<file path="src/rtl/layer_ctrl.sv">
// rtl/layer_ctrl.sv - command/data byte decoder producing RAM write strobes for the LED cube
module layer_ctrl (
    input  logic       clk_in,
    input  logic       rst_n_in,
    input  logic       dc_in,
    input  logic       byte_rdy_in,
    input  logic [7:0] byte_data_in,
    output logic [8:0] wr_en_out,
    output logic       wr_done_out,
    output logic [5:0] wr_addr_out,
    output logic [3:0] wr_byte_en_out
);

    localparam logic [1:0] ST_IDLE = 2'd0;
    localparam logic [1:0] ST_CONF = 2'd1;
    localparam logic [1:0] ST_ADDR = 2'd2;
    localparam logic [1:0] ST_DATA = 2'd3;

    localparam logic [10:0] CONF_LAST = 11'd3;
    localparam logic [10:0] ADDR_LAST = 11'd63;
    localparam logic [10:0] DATA_LAST = 11'd1535;

    logic [1:0]  state;
    logic [10:0] cnt;
    // DATA addressing is tracked as lane/led/layer sub-counters so that no
    // divide-by-192 or divide-by-3 logic is needed on the strobe path.
    logic [1:0]  lane;
    logic [5:0]  led;
    logic [2:0]  layer;
    logic        data_wr;

    assign data_wr = byte_rdy_in & dc_in;

    // Zero-latency decode of the current state and counter into the RAM write controls
    always_comb begin
        wr_en_out      = '0;
        wr_addr_out    = '0;
        wr_byte_en_out = '0;
        case (state)
            ST_CONF: begin
                wr_addr_out    = 6'd16;
                wr_byte_en_out = 4'b0001 << cnt[1:0];
                if (data_wr) wr_en_out = 9'h100;
            end
            ST_ADDR: begin
                wr_addr_out    = {2'b00, cnt[5:2]};
                wr_byte_en_out = 4'b0001 << cnt[1:0];
                if (data_wr) wr_en_out = 9'h100;
            end
            ST_DATA: begin
                wr_addr_out    = led;
                wr_byte_en_out = 4'b0001 << lane;
                if (data_wr) wr_en_out = 9'd1 << layer;
            end
            default: ;
        endcase
    end

    // Command decode, byte counting and the end-of-frame pulse
    always_ff @(posedge clk_in or negedge rst_n_in) begin
        if (!rst_n_in) begin
            state       <= ST_IDLE;
            cnt         <= '0;
            lane        <= '0;
            led         <= '0;
            layer       <= '0;
            wr_done_out <= 1'b0;
        end else begin
            wr_done_out <= 1'b0;
            if (byte_rdy_in) begin
                if (!dc_in) begin
                    cnt   <= '0;
                    lane  <= '0;
                    led   <= '0;
                    layer <= '0;
                    case (byte_data_in)
                        8'h2A:   state <= ST_CONF;
                        8'h2B:   state <= ST_ADDR;
                        8'h2C:   state <= ST_DATA;
                        default: state <= ST_IDLE;
                    endcase
                end else begin
                    case (state)
                        ST_CONF: begin
                            if (cnt == CONF_LAST) begin
                                state <= ST_IDLE;
                                cnt   <= '0;
                            end else begin
                                cnt <= cnt + 11'd1;
                            end
                        end
                        ST_ADDR: begin
                            if (cnt == ADDR_LAST) begin
                                state <= ST_IDLE;
                                cnt   <= '0;
                            end else begin
                                cnt <= cnt + 11'd1;
                            end
                        end
                        ST_DATA: begin
                            if (cnt == DATA_LAST) begin
                                state       <= ST_IDLE;
                                cnt         <= '0;
                                lane        <= '0;
                                led         <= '0;
                                layer       <= '0;
                                wr_done_out <= 1'b1;
                            end else begin
                                cnt <= cnt + 11'd1;
                                if (lane == 2'd2) begin
                                    lane <= '0;
                                    if (led == 6'd63) begin
                                        led   <= '0;
                                        layer <= layer + 3'd1;
                                    end else begin
                                        led <= led + 6'd1;
                                    end
                                end else begin
                                    lane <= lane + 2'd1;
                                end
                            end
                        end
                        default: ;
                    endcase
                end
            end
        end
    end

endmodule

</file>
<file path="config.mk">
export PLATFORM = ihp-sg13g2
export DESIGN_NAME = layer_ctrl
export DESIGN_NICKNAME = d
export VERILOG_FILES = /design/src/rtl/layer_ctrl.sv
export SDC_FILE = /design/constraint.sdc
export NUM_CORES = 1
export LEC_CHECK = 0
export BUFFER_PORTS_ARGS = -buffer_cell sg13g2_buf_2
export CAP_MARGIN = 20
export CORE_UTILIZATION = 40
export CTS_BUF_LIST = sg13g2_buf_4 sg13g2_buf_8
export CTS_CLUSTER_DIAMETER = 120
export DETAILED_ROUTE_END_ITERATION = 7
export SYNTH_ARGS = -nofsm -noshare
export SYNTH_HDL_FRONTEND = slang
export SYNTH_SLANG_ARGS = --single-unit
</file>
<file path="constraint.sdc">
create_clock -name clk_in -period 1.4 [get_ports clk_in]
set_input_delay 0.28 -clock clk_in [delete_from_list [all_inputs] [get_ports clk_in]]
set_output_delay 0.28 -clock clk_in [all_outputs]
set_load 0.05 [all_outputs]
</file>
== Word-level counts from Yosys, hierarchy flattened ==
Cells that the tools add are included.
Storage, ports and cells
  bits in registers: 25
  input bits: 12
  output and inout bits: 20
  logic and storage cells: 72
Cells by class
  add/sub/neg operators: 4
  equal/unequal tests: 18
  shifts and indexed selects: 3
  muxes and demuxes: 34
  bitwise operators: 1
  reduce and logical (&&, ||, !) cells: 6
Operator list (count)
  $mux W11: 4
  $pmux W11 S3: 1
  $mux W6: 5
  $eq A8 B6 Y1 const B: 3
  $mux W9: 2
  $pmux W6 S3: 1
  $pmux W9 S2: 1
  $mux W2: 8
  $mux W3: 5
  $pmux W2 S3: 2
  $add A11 B1 Y11 const B: 1
  $eq A11 B11 Y1 const B: 1
  $eq A11 B2 Y1 const B: 1
  $eq A11 B6 Y1 const B: 1
  $ne A3 B3 Y1 const B: 3
  $shl A1 B3 Y9 const A: 1
  $pmux W4 S2: 1
  $shl A1 B2 Y4 const A: 2
  $add A6 B1 Y6 const B: 1
  $eq A2 B2 Y1 const B: 3
  $eq A6 B6 Y1 const B: 1
  $ne A3 B1 Y1 const B: 2
  $reduce_and A5 Y1: 1
  $mux W1: 4
  10 further kinds: 11

== Longest topological paths before layout ==
Gate-level depths: netlist of the first run.
  depth after elaboration: 6
  mapped depth: 7
  gate-level depth less buffers: 5

== Worst setup path after synthesis of the first run ==
No wires, ideal clock.
  kind: reg-to-output
  start point: register state[0]
  end point: output port wr_en_out[0]
  data arrival time: 1.320 ns
  data required time: 1.120 ns
  setup slack: -0.200 ns
  stages on the path, launching flop included: 6
  buffers on the path: 2
  cell sequence: dfrbpq_1 and2_1 buf_1 nand3_1 buf_1 nor4_1
On the way
  longest elaborated chain between the ends: 3
  elaborated cells between the ends (all ways): 5
  classes of those cells: 3 x eq/ne; 1 x mux; 1 x reduce/logical
Ends and longest elaborated chain
  from (decl): line 23  | logic [1:0] state;
  from (signal assigned): line 62  | state <= ST_IDLE;
  from (signal assigned): line 77  | 8'h2A: state <= ST_CONF;
  from (signal assigned): line 78  | 8'h2B: state <= ST_ADDR;
  $eq A2 B2 Y1 / $eq A2 B1 Y1 (equally long branches): line 39  | case (state)
  $reduce_or A2 Y1 (no source line)
  $pmux W9 S2 *: line 39
  to (decl): line 8  | output logic [8:0] wr_en_out,
Every way passes the cells marked *; elsewhere a longest branch is shown, timed or not.

== Final worst setup path of the first run ==
  start point: register state[0]
  end point: output port wr_byte_en_out[3]
On the way
  longest elaborated chain between the ends: 3
  elaborated cells between the ends (all ways): 5
  classes of those cells: 3 x eq/ne; 1 x mux; 1 x reduce/logical
Ends and longest elaborated chain
  $eq A2 B2 Y1 / $eq A2 B1 Y1 (equally long branches): line 39
  $reduce_or A2 Y1 (no source line)
  $pmux W4 S2 *: line 39
  to (decl): line 11  | output logic [3:0] wr_byte_en_out
Marks and branches as above.

==> results of run 1 <==
[per-layer routing]
metal / wire length [um] / vias to the layer above
Metal1: - / 905
Metal2: 3180 / 804
Metal3: 3210 / 19
Metal4: 107 / 0
Metal5: 0 / -
[final cells by class]
cell class	count	area (um2)	area share
Multi-Input combinational cell	171	1660	0.465
Sequential cell	25	1230	0.343
Clock buffer	5	72.6	0.0203
Clock inverter	3	16.3	0.00456
Inverter	14	76.2	0.0213
Timing Repair Buffer	58	524	0.146
[flip-flops by register name, indices dropped and copies added (netlist names)]
| register | flops |
|---|---|
| lane | 2 |
| led | 6 |
| wr_done_out | 1 |
| layer | 3 |
| cnt | 11 |
| state | 2 |
[how the worst max path moves through the flow]
stage / from / end / slack, ns / depth (start not counted)
floorplan: state[0]$_DFFE_PN0P_ / wr_en_out[1] / -0.06 / 5
global placement: cnt[1]$_DFFE_PN0P_ / led[0]$_DFFE_PN0P_ / 0.05 / 5
detailed placement: cnt[4]$_DFFE_PN0P_ / led[0]$_DFFE_PN0P_ / 0.05 / 5
global route: state[0]$_DFFE_PN0P_ / wr_en_out[1] / 0.02 / 5
finish: state[0]$_DFFE_PN0P_ / wr_byte_en_out[3] / 0.10 / 5
CTS: state[0]$_DFFE_PN0P_ / wr_en_out[1] / 0.01 / 5
[worst reg2reg max path: stages, from the launching register on]
cell	delay (ns)
dfrbpq_1	0.24
nand3_1	0.15
buf_1	0.15
nor4_1	0.23
nand4_1	0.16
o21ai_1	0.07
a21o_1	0.11
[cell usage in the layout, fill, tap and decap left out, drive strengths merged]
cell type	count
inv	17
nor2	18
buf	63
nand3b	6
mux2	3
or2	5
xnor2	2
nor2b	5
nor4	9
or3	1
o21ai	22
dfrbpq	25
nand2b	9
and3	2
xor2	1
a21o	9
nand4	8
nor3	13
nand2	22
and2	6
nand3	14
a22oi	5
a21oi	11
[kinds of logic after synthesis]
kind of cell / Yosys count
DFF: 25
and+or+nand+nor: 118
buffers and inverters: 22
AOI/OAI and AO/OA: 47
muxes: 3
xor gates and xnor gates: 3
[power groups by stage]
stage	logic, W	registers (W)	clock network, W
CTS	0.000280	0.00106	0.000314
global placement	0.000279	0.00108	0
finish	0.000292	0.00106	0.000305
global route	0.000323	0.00107	0.000345
detailed placement	0.000278	0.00108	0
floorplan	0.000186	0.00107	0
[per-stage QoR]
| step | TNS (ns) | cells | worst slack [ns] | hold slack, ns |
|---|---|---|---|---|
| after global routing | 0 | 276 | 0.0172 | 0.262 |
| after global placement | 0 | 263 | 0.0520 | 0.305 |
| after CTS | 0 | 271 | 0.0101 | 0.270 |
| final | 0 | 276 | 0.101 | 0.272 |
| after floorplan | -0.169 | 218 | -0.0610 | 0.284 |
| after detailed placement | 0 | 263 | 0.0512 | 0.309 |
[synth_stat cells (2+ instances only)]
| cell type | instances | area (um2) |
|---|---|---|
| dfrbpq_1 | 25 | 1220 |
| nand2_1 | 22 | 160 |
| o21ai_1 | 22 | 200 |
| nor2_1 | 17 | 123 |
| inv_1 | 14 | 76.2 |
| nand3_1 | 14 | 127 |
| nor3_1 | 13 | 118 |
| a21oi_1 | 11 | 99.8 |
| a21o_1 | 9 | 114 |
| nand2b_1 | 9 | 81.6 |
| nand4_1 | 8 | 87.1 |
| nor4_1 | 8 | 87.1 |
| buf_1 | 7 | 50.8 |
| and2_1 | 6 | 54.4 |
| nand3b_1 | 6 | 76.2 |
| a22oi_1 | 5 | 54.2 |
| nor2b_1 | 5 | 45.4 |
| mux2_1 | 3 | 54.4 |
| or2_1 | 3 | 27.2 |
| and3_1 | 2 | 25.4 |
| or2_2 | 2 | 21.8 |
| xnor2_1 | 2 | 29.0 |
[what timing repair did]
item                                    CTS  global route
endpoints found under the setup margin    8            15
hold endpoints to repair                  0             0
gates resized for setup                   2             4
pin swaps                                 1             2
setup buffers                             0             5
==> results.cfg, run 1 <==
[outcome]
status = finished clean

[detailed_routing]
drc = 0
first_pass_iters = 4
vias = 1728
viasPerCell = 6.26
drt_iter0_markers = 105
wire_per_inst_um = 23.6
ant_nets = 0
wirelength_mm = 6.50

[worst_setup_path]
cp.required_ns = 1.12
reg2reg_depth = 6
cp_cell_sequence = and2_1, buf_2, nand3_1, o21ai_1, buf_2
crit_arrival_ns = 1.02
path_class = register to primary output
cp-end-kind = primary output
ff2ff_setup_slack_ns = 0.18
crit_top_cell = buf_2
critPathMaxStageDelay_ns = 0.22
path_max_fanout = 7
regToRegStartpoint = cnt[1]$_DFFE_PN0P_
crit_family = buffers and inverters
timing.rr.end = cnt[9]$_DFFE_PN0P_
cpMaxStageDelayCell = dfrbpq_2
cp.buffers_inverters = 2
critPathLaunchType = register

[cells_and_area]
post-route-util = 0.498
antennaDiodeCount = 0
fillCellCount = 445
postLayoutCellArea_um2 = 3580
fin_nets = 287
drive_gt1_frac = 0.181
area.growth.synth_to_final_pct = 19.1

[clock_network]
clockBufferDepth = 2
cts_buffers = 5
insertion_delay_ns = 0.20
cts_hold_buf = 0
clkTransAtPathRegs_ns = 0.05
htreeDepth = 2
root_buffer = buf_4
cts_tree = built
clock_sinks = 25

[timing]
final_max_slew_viol_count = 0
slew_headroom = 0.902
period_needed_ns = 1.30
drv_fanout = 0
fin_skew_ns = 0.00613
period_share = 0.928
hold_viol_final = 0
rsz0062_at_grt = false
fmax_mhz = 770
tightest_slew_ns = 0.246
setup_viol = 0

[floorplanning]
die_area_um2 = 14800
floorplan.tapcells = 0
row_count = 22
die-height_um = 122
core_um2 = 7190
ios = 32
start_util = 0.418
fp.dieW_um = 122

[placed_design]
portBuffers = 31
place_congestion = 0.507
dpl_cell_area_um2 = 3410
dpl.hpwl_mm = 5.09

[global_routing]
use_metal2 = 0.144
metal4_usage = 0
grt_max_degree = 9
antenna_found_initial = 0
grtUsageTotal = 0.0630
grt_util_metal3 = 0.111
grt_first_pass_wirelength_mm = 10.8
busiest_layer = Metal2
overflow = 0
grt_pass1_vias = 1786

[logic_synthesis]
synth_comb_area_leader = simple AND/OR/NAND/NOR gates
synth_cell_types = 27
synth_warnings = 1
ys_ff_latch = 25
synth.net_count = 230
synthMuxAreaShare = 0.0181
synth_cells = 218
synth_seq_area_share = 0.407
synth-compound-area-share = 0.156
avgSynthCellArea_um2 = 13.8
synth_top_flop_cell = dfrbpq_1
syn_area_um2 = 3010
synth_xor_xnor_area_share = 0.0145
synth_simple_gate_area_frac = 0.359

[worst_hold_path]
hold_class = input port to asynchronous set/reset pin

[power_and_ir_drop]
switchingPower_w = 0.000377
combPwrFrac = 0.176
clockPowerShare = 0.184
power_density_nw_per_um2 = 463
finalPower_w = 0.00166
p_leak_nw = 236
internal-power_w = 0.00128
switching_share = 0.227
seqPwrFrac = 0.640
peakVddDrop_mv = 3.73

[flow_run]
max_cap_violations = 0
Power figures use the tool's default switching activity.
==> run 2: changes to the inputs <==
--- a/config.mk
+++ b/config.mk
@@ -5,7 +5,7 @@
 export SDC_FILE = /design/constraint.sdc
 export NUM_CORES = 1
 export LEC_CHECK = 0
-export BUFFER_PORTS_ARGS = -buffer_cell sg13g2_buf_2
+export BUFFER_PORTS_ARGS = -buffer_cell sg13g2_buf_4
 export CAP_MARGIN = 20
 export CORE_UTILIZATION = 40
 export CTS_BUF_LIST = sg13g2_buf_4 sg13g2_buf_8
==> run 2 against run 1 <==
  * Largest cell class unchanged
  * First-iteration DRC count fell by 49%
  * Clock power fell by 2%
  * Sequential power barely moved
  * Worst setup slack got worse by 0.021 ns
  * Largest power group unchanged
  * Sequential share of layout area fell by 1.7 points
  * Register-to-register slack barely moved
  * Via count fell by 3.6%
  * Combinational power rose by 8.6%
  * Total power rose by 1.2%
==> results.cfg, run 2 (synthesis gave the netlist of run 1 again) <==
[placed_design]
dpl.hpwl_mm = 5.04
pre_cts_slack_ns = 0.182
portBuffers = 31
placed_cells = 265
place_congestion = 0.527

[timing]
drv_fanout = 0
tightest_slew_ns = 0.269
period_share = 0.943
fin_skew_ns = 0.00440
final_max_slew_viol_count = 0
timing.final.ws_setup_ns = 0.0798
period_needed_ns = 1.32
hold_viol_final = 0
fmax_mhz = 757
setup_viol = 0
rsz0062_at_grt = false
slew_headroom = 0.893

[detailed_routing]
wl_metal3_mm = 3.04
highest_layer = Metal4
first_pass_iters = 4
viasPerCell = 6.08
metal2_length_mm = 3.26
wire_per_inst_um = 23.3
drt_iter0_markers = 54
wirelength_mm = 6.40
ant_nets = 0
drc = 0
vias = 1665
wl_metal4_um = 101

[cells_and_area]
largest-register = cnt
fin_nets = 285
largest_reg_flops = 11
reg_top3 = cnt (11), led (6), layer (3)
multi_input_area_um2 = 1690
area.growth.synth_to_final_pct = 25.2
fillCellCount = 430
seqCellArea_um2 = 1230
antennaDiodeCount = 0
final_cell_mix = buf_4, dfrbpq_1, nand2_1, o21ai_1, buf_1
drive_gt1_frac = 0.197
layout_commonest_cell = buf_4
final_cells = 274

[worst_setup_path]
cp.required_ns = 1.12
cp-end-kind = primary output
crit_arrival_ns = 1.04
critPathLaunch = state[0]$_DFFE_PN0P_
path_class = register to primary output
regToRegStartpoint = cnt[1]$_DFFE_PN0P_
path_max_fanout = 8
critPathLaunchType = register

[floorplanning]
fp.dieW_um = 122
floorplan.tapcells = 0
die-height_um = 122
die_area_um2 = 14800
row_count = 22
ios = 32
core_um2 = 7190
start_util = 0.418

[global_routing]
grtUsageTotal = 0.0610
overflow = 0
grt_first_pass_wirelength_mm = 10.2
grt_pass1_vias = 1729
antenna_found_initial = 0
grt_max_degree = 9

[power_and_ir_drop]
switchingPower_w = 0.000376
clockPowerShare = 0.178
peakVddDrop_mv = 3.96
p_leak_nw = 233
combPwrFrac = 0.189
power_density_nw_per_um2 = 446
switching_share = 0.224
seqPwrFrac = 0.633
internal-power_w = 0.00130

[clock_network]
cts_tree = built
clkTransAtPathRegs_ns = 0.05
insertion_delay_ns = 0.20
root_buffer = buf_4
htreeDepth = 2
cts_buffers = 5
clock_sinks = 25
clockBufferDepth = 2

[flow_run]
max_cap_violations = 0

[outcome]
status = finished clean

[worst_hold_path]
hold_class = input port to asynchronous set/reset pin
run 2: power by group through the flow:
| stage | logic (W) | registers [W] | clock network, W |
|---|---|---|---|
| 2_1_floorplan | 0.000186 | 0.00107 | 0 |
| 3_3_place_gp | 0.000303 | 0.00107 | 0 |
| 3_5_place_dp | 0.000304 | 0.00107 | 0 |
| 4_1_cts | 0.000307 | 0.00106 | 0.000308 |
| 5_1_grt | 0.000345 | 0.00107 | 0.000343 |
| 6_report | 0.000317 | 0.00106 | 0.000299 |
run 2: layout make-up:
cell class,count,area share
repair buffers,56,0.179
multi-input cells,171,0.450
flip-flops and latches,25,0.326
inverters,14,0.0203
clock inverters,3,0.00434
clock buffers,5,0.0193
run 2: repair_timing:
| item | in CTS | in global routing |
|---|---|---|
| hold buffers | 0 | 0 |
| hold endpoints to repair | 0 | 0 |
| gates resized for setup | 2 | 12 |
| setup buffers | 0 | 1 |
| endpoints found under the setup margin | 4 | 11 |
| pin swaps | 0 | 2 |
run 2: worst max-delay path, stage by stage (launching register included):
cell	delay, ns
dfrbpq_2	0.20
buf_8	0.08
buf_1	0.08
xnor2_1	0.18
nor2_1	0.08
a21oi_1	0.07
inv_1	0.04
buf_4	0.10
run 2: routing by layer:
metal | vias to the layer above | track usage
Metal4 | 0 | 0
Metal2 | 748 | 0.145
Metal3 | 21 | 0.103
Metal5 | - | 0
Metal1 | 896 | -
run 2: path summary, 6_finish.rpt:
path | slack, ns | endpoint | cells after the start
min in group clk_in | 0.29 | cnt[10]$_DFFE_PN0P_ | 3
max | 0.08 | wr_byte_en_out[2] | 7
min reg2reg | 0.33 | led[5]$_DFFE_PN0P_ | 1
max in group asynchronous | 0.83 | cnt[7]$_DFFE_PN0P_ | 2
max reg2reg | 0.18 | led[0]$_DFFE_PN0P_ | 5
min | 0.27 | led[0]$_DFFE_PN0P_ | 1
run 2: per-stage QoR:
step,util,total power [W],cell area (um2),setup TNS [ns],hold WS [ns]
finish,0.524,0.00168,3760,0,0.265
detailed placement,0.500,0.00138,3590,0,0.327
CTS,0.513,0.00167,3680,0,0.264
global placement,0.500,0.00137,3590,0,0.322
global route,0.524,0.00176,3760,0,0.255
floorplan,-,0.00126,3020,-0.169,0.284
==> run 3: changes to the inputs <==
==> constraint.sdc (replaced) <==
create_clock -name clk_in -period 1.1 [get_ports clk_in]
set_input_delay 0.22 -clock clk_in [delete_from_list [all_inputs] [get_ports clk_in]]
set_output_delay 0.22 -clock clk_in [all_outputs]
set_load 0.05 [all_outputs]
==> run 3 against run 2 <==
  * The flow now finishes with violations (negative setup slack)
  * Clock power rose by 31%
  * Die area did not move
  * Design area increased by 15%
  * Sequential power is 27% higher
  * Cell count rose by 12%
  * Wire length up 4.5%
  * Critical path type unchanged
  * Critical endpoint is now wr_byte_en_out[3]
==> results.cfg, run 3 (synthesis gave the netlist of run 1 again) <==
[detailed_routing]
highest_layer = Metal4
wl_metal3_mm = 3.17
first_pass_iters = 4
wire_per_inst_um = 21.8
drc = 0
wl_metal4_um = 96
viasPerCell = 5.91
ant_nets = 0
metal2_length_mm = 3.42
drt_iter0_markers = 73
wirelength_mm = 6.69
vias = 1808

[clock_network]
htreeDepth = 2
clock_sinks = 25
insertion_delay_ns = 0.20
clockBufferDepth = 2
clkTransAtPathRegs_ns = 0.05
cts_hold_buf = 0
cts_tree = built
cts_buffers = 5
root_buffer = buf_4

[placed_design]
dpl.hpwl_mm = 5.11
portBuffers = 31
place_congestion = 0.510
placed_cells = 286

[floorplanning]
die_area_um2 = 14800
fp.dieW_um = 122
ios = 32
die-height_um = 122
row_count = 22
floorplan.tapcells = 0
start_util = 0.418
core_um2 = 7190

[timing]
setup_tns_ns = -0.937
period_share = 1.09
fin_skew_ns = 0.00366
fmax_mhz = 834
tightest_slew_ns = 0.209
drv_fanout = 0
slew_headroom = 0.917
timing.final.ws_setup_ns = -0.0991
period_needed_ns = 1.20
rsz0062_at_grt = true
final_max_slew_viol_count = 0
hold_viol_final = 0
setup_viol = 21

[cells_and_area]
post-route-util = 0.604
final_cell_mix = buf_1, buf_4, o21ai_1, nand2_1
largest-register = cnt
drive_gt1_frac = 0.304
antennaDiodeCount = 0
final_cells = 306
fin_nets = 317
reg_top3 = cnt (11), led (6), layer (3)
layout_commonest_cell = buf_1
largest_reg_flops = 11
area.growth.synth_to_final_pct = 44.4

[worst_hold_path]
hold_class = input port to asynchronous set/reset pin

[worst_setup_path]
cp.required_ns = 0.88
cp-end-kind = primary output
crit_arrival_ns = 0.98
path_max_fanout = 7
critPathLaunchType = register
path_class = register to primary output

[outcome]
violations = negative setup slack
status = finished with violations

[flow_run]
max_cap_violations = 0

[global_routing]
grt_max_degree = 9
grtUsageTotal = 0.0640
antenna_found_initial = 0
grt_pass1_vias = 1904
overflow = 0
grt_first_pass_wirelength_mm = 10.8

[power_and_ir_drop]
peakVddDrop_mv = 7.58
power_density_nw_per_um2 = 519
p_leak_nw = 209
finalPower_w = 0.00225
==> run 3: cell types whose count changed in the layout (fill, tap and decap cells not counted), sizes merged <==
cell | before | now
buf | 61 | 93
==> run 3: final timing paths <==
check | cells after the start | start | slack, ns | end
max in group asynchronous | 2 | rst_n_in | 0.61 | cnt[0]$_DFFE_PN0P_
min in group clk_in | 3 | dc_in | 0.24 | cnt[1]$_DFFE_PN0P_
worst min register to register | 1 | led[5]$_DFFE_PN0P_ | 0.33 | led[5]$_DFFE_PN0P_
worst min-delay path | 1 | rst_n_in | 0.22 | cnt[3]$_DFFE_PN0P_
worst max-delay path | 5 | state[0]$_DFFE_PN0P_ | -0.1 | wr_byte_en_out[3]
worst max register to register | 8 | state[0]$_DFFE_PN0P_ | -0.06 | led[0]$_DFFE_PN0P_
==> run 3: cell type report <==
type                            count  area (um2)
Clock buffer                        5        72.6
Clock inverter                      3        16.3
Fill cell                         394        2840
Inverter                           14        76.2
Multi-Input combinational cell    171        1790
Sequential cell                    25        1240
Timing Repair Buffer               88        1150
==> run 3: worst max-delay path, stage by stage (launching register included) <==
cell and delay [ns]:
dfrbpq_2 0.21, and2_2 0.12, buf_4 0.12, nand3_1 0.09, o21ai_1 0.07, buf_4 0.17
==> run 3: what timing repair did <==
action / in CTS / in global routing
gates resized for setup: 31 / 24
pin swaps: 10 / 18
setup endpoints to repair: 17 / 38
setup buffers: 5 / 8
==> run 3: power breakdown <==
| group | internal [W] | switching [W] |
|---|---|---|
| sequential | 0.00131 | 0.0000342 |
| combinational | 0.000250 | 0.000262 |
| clock | 0.000177 | 0.000217 |
==> run 3: stage by stage <==
step	cell area, um2	setup slack (ns)	hold WS, ns
CTS	4140	-0.102	0.213
detailed placement	3840	0.0355	0.310
finish	4340	-0.0991	0.217
global placement	3840	0.0446	0.308
global route	4340	-0.159	0.205
floorplan	3080	-0.0925	0.284
==> run 3: per-layer routing <==
layer   up-vias  GRT usage
Metal4        0          0
Metal1      964          -
Metal5        -          0
Metal2      827      0.150
Metal3       17      0.110
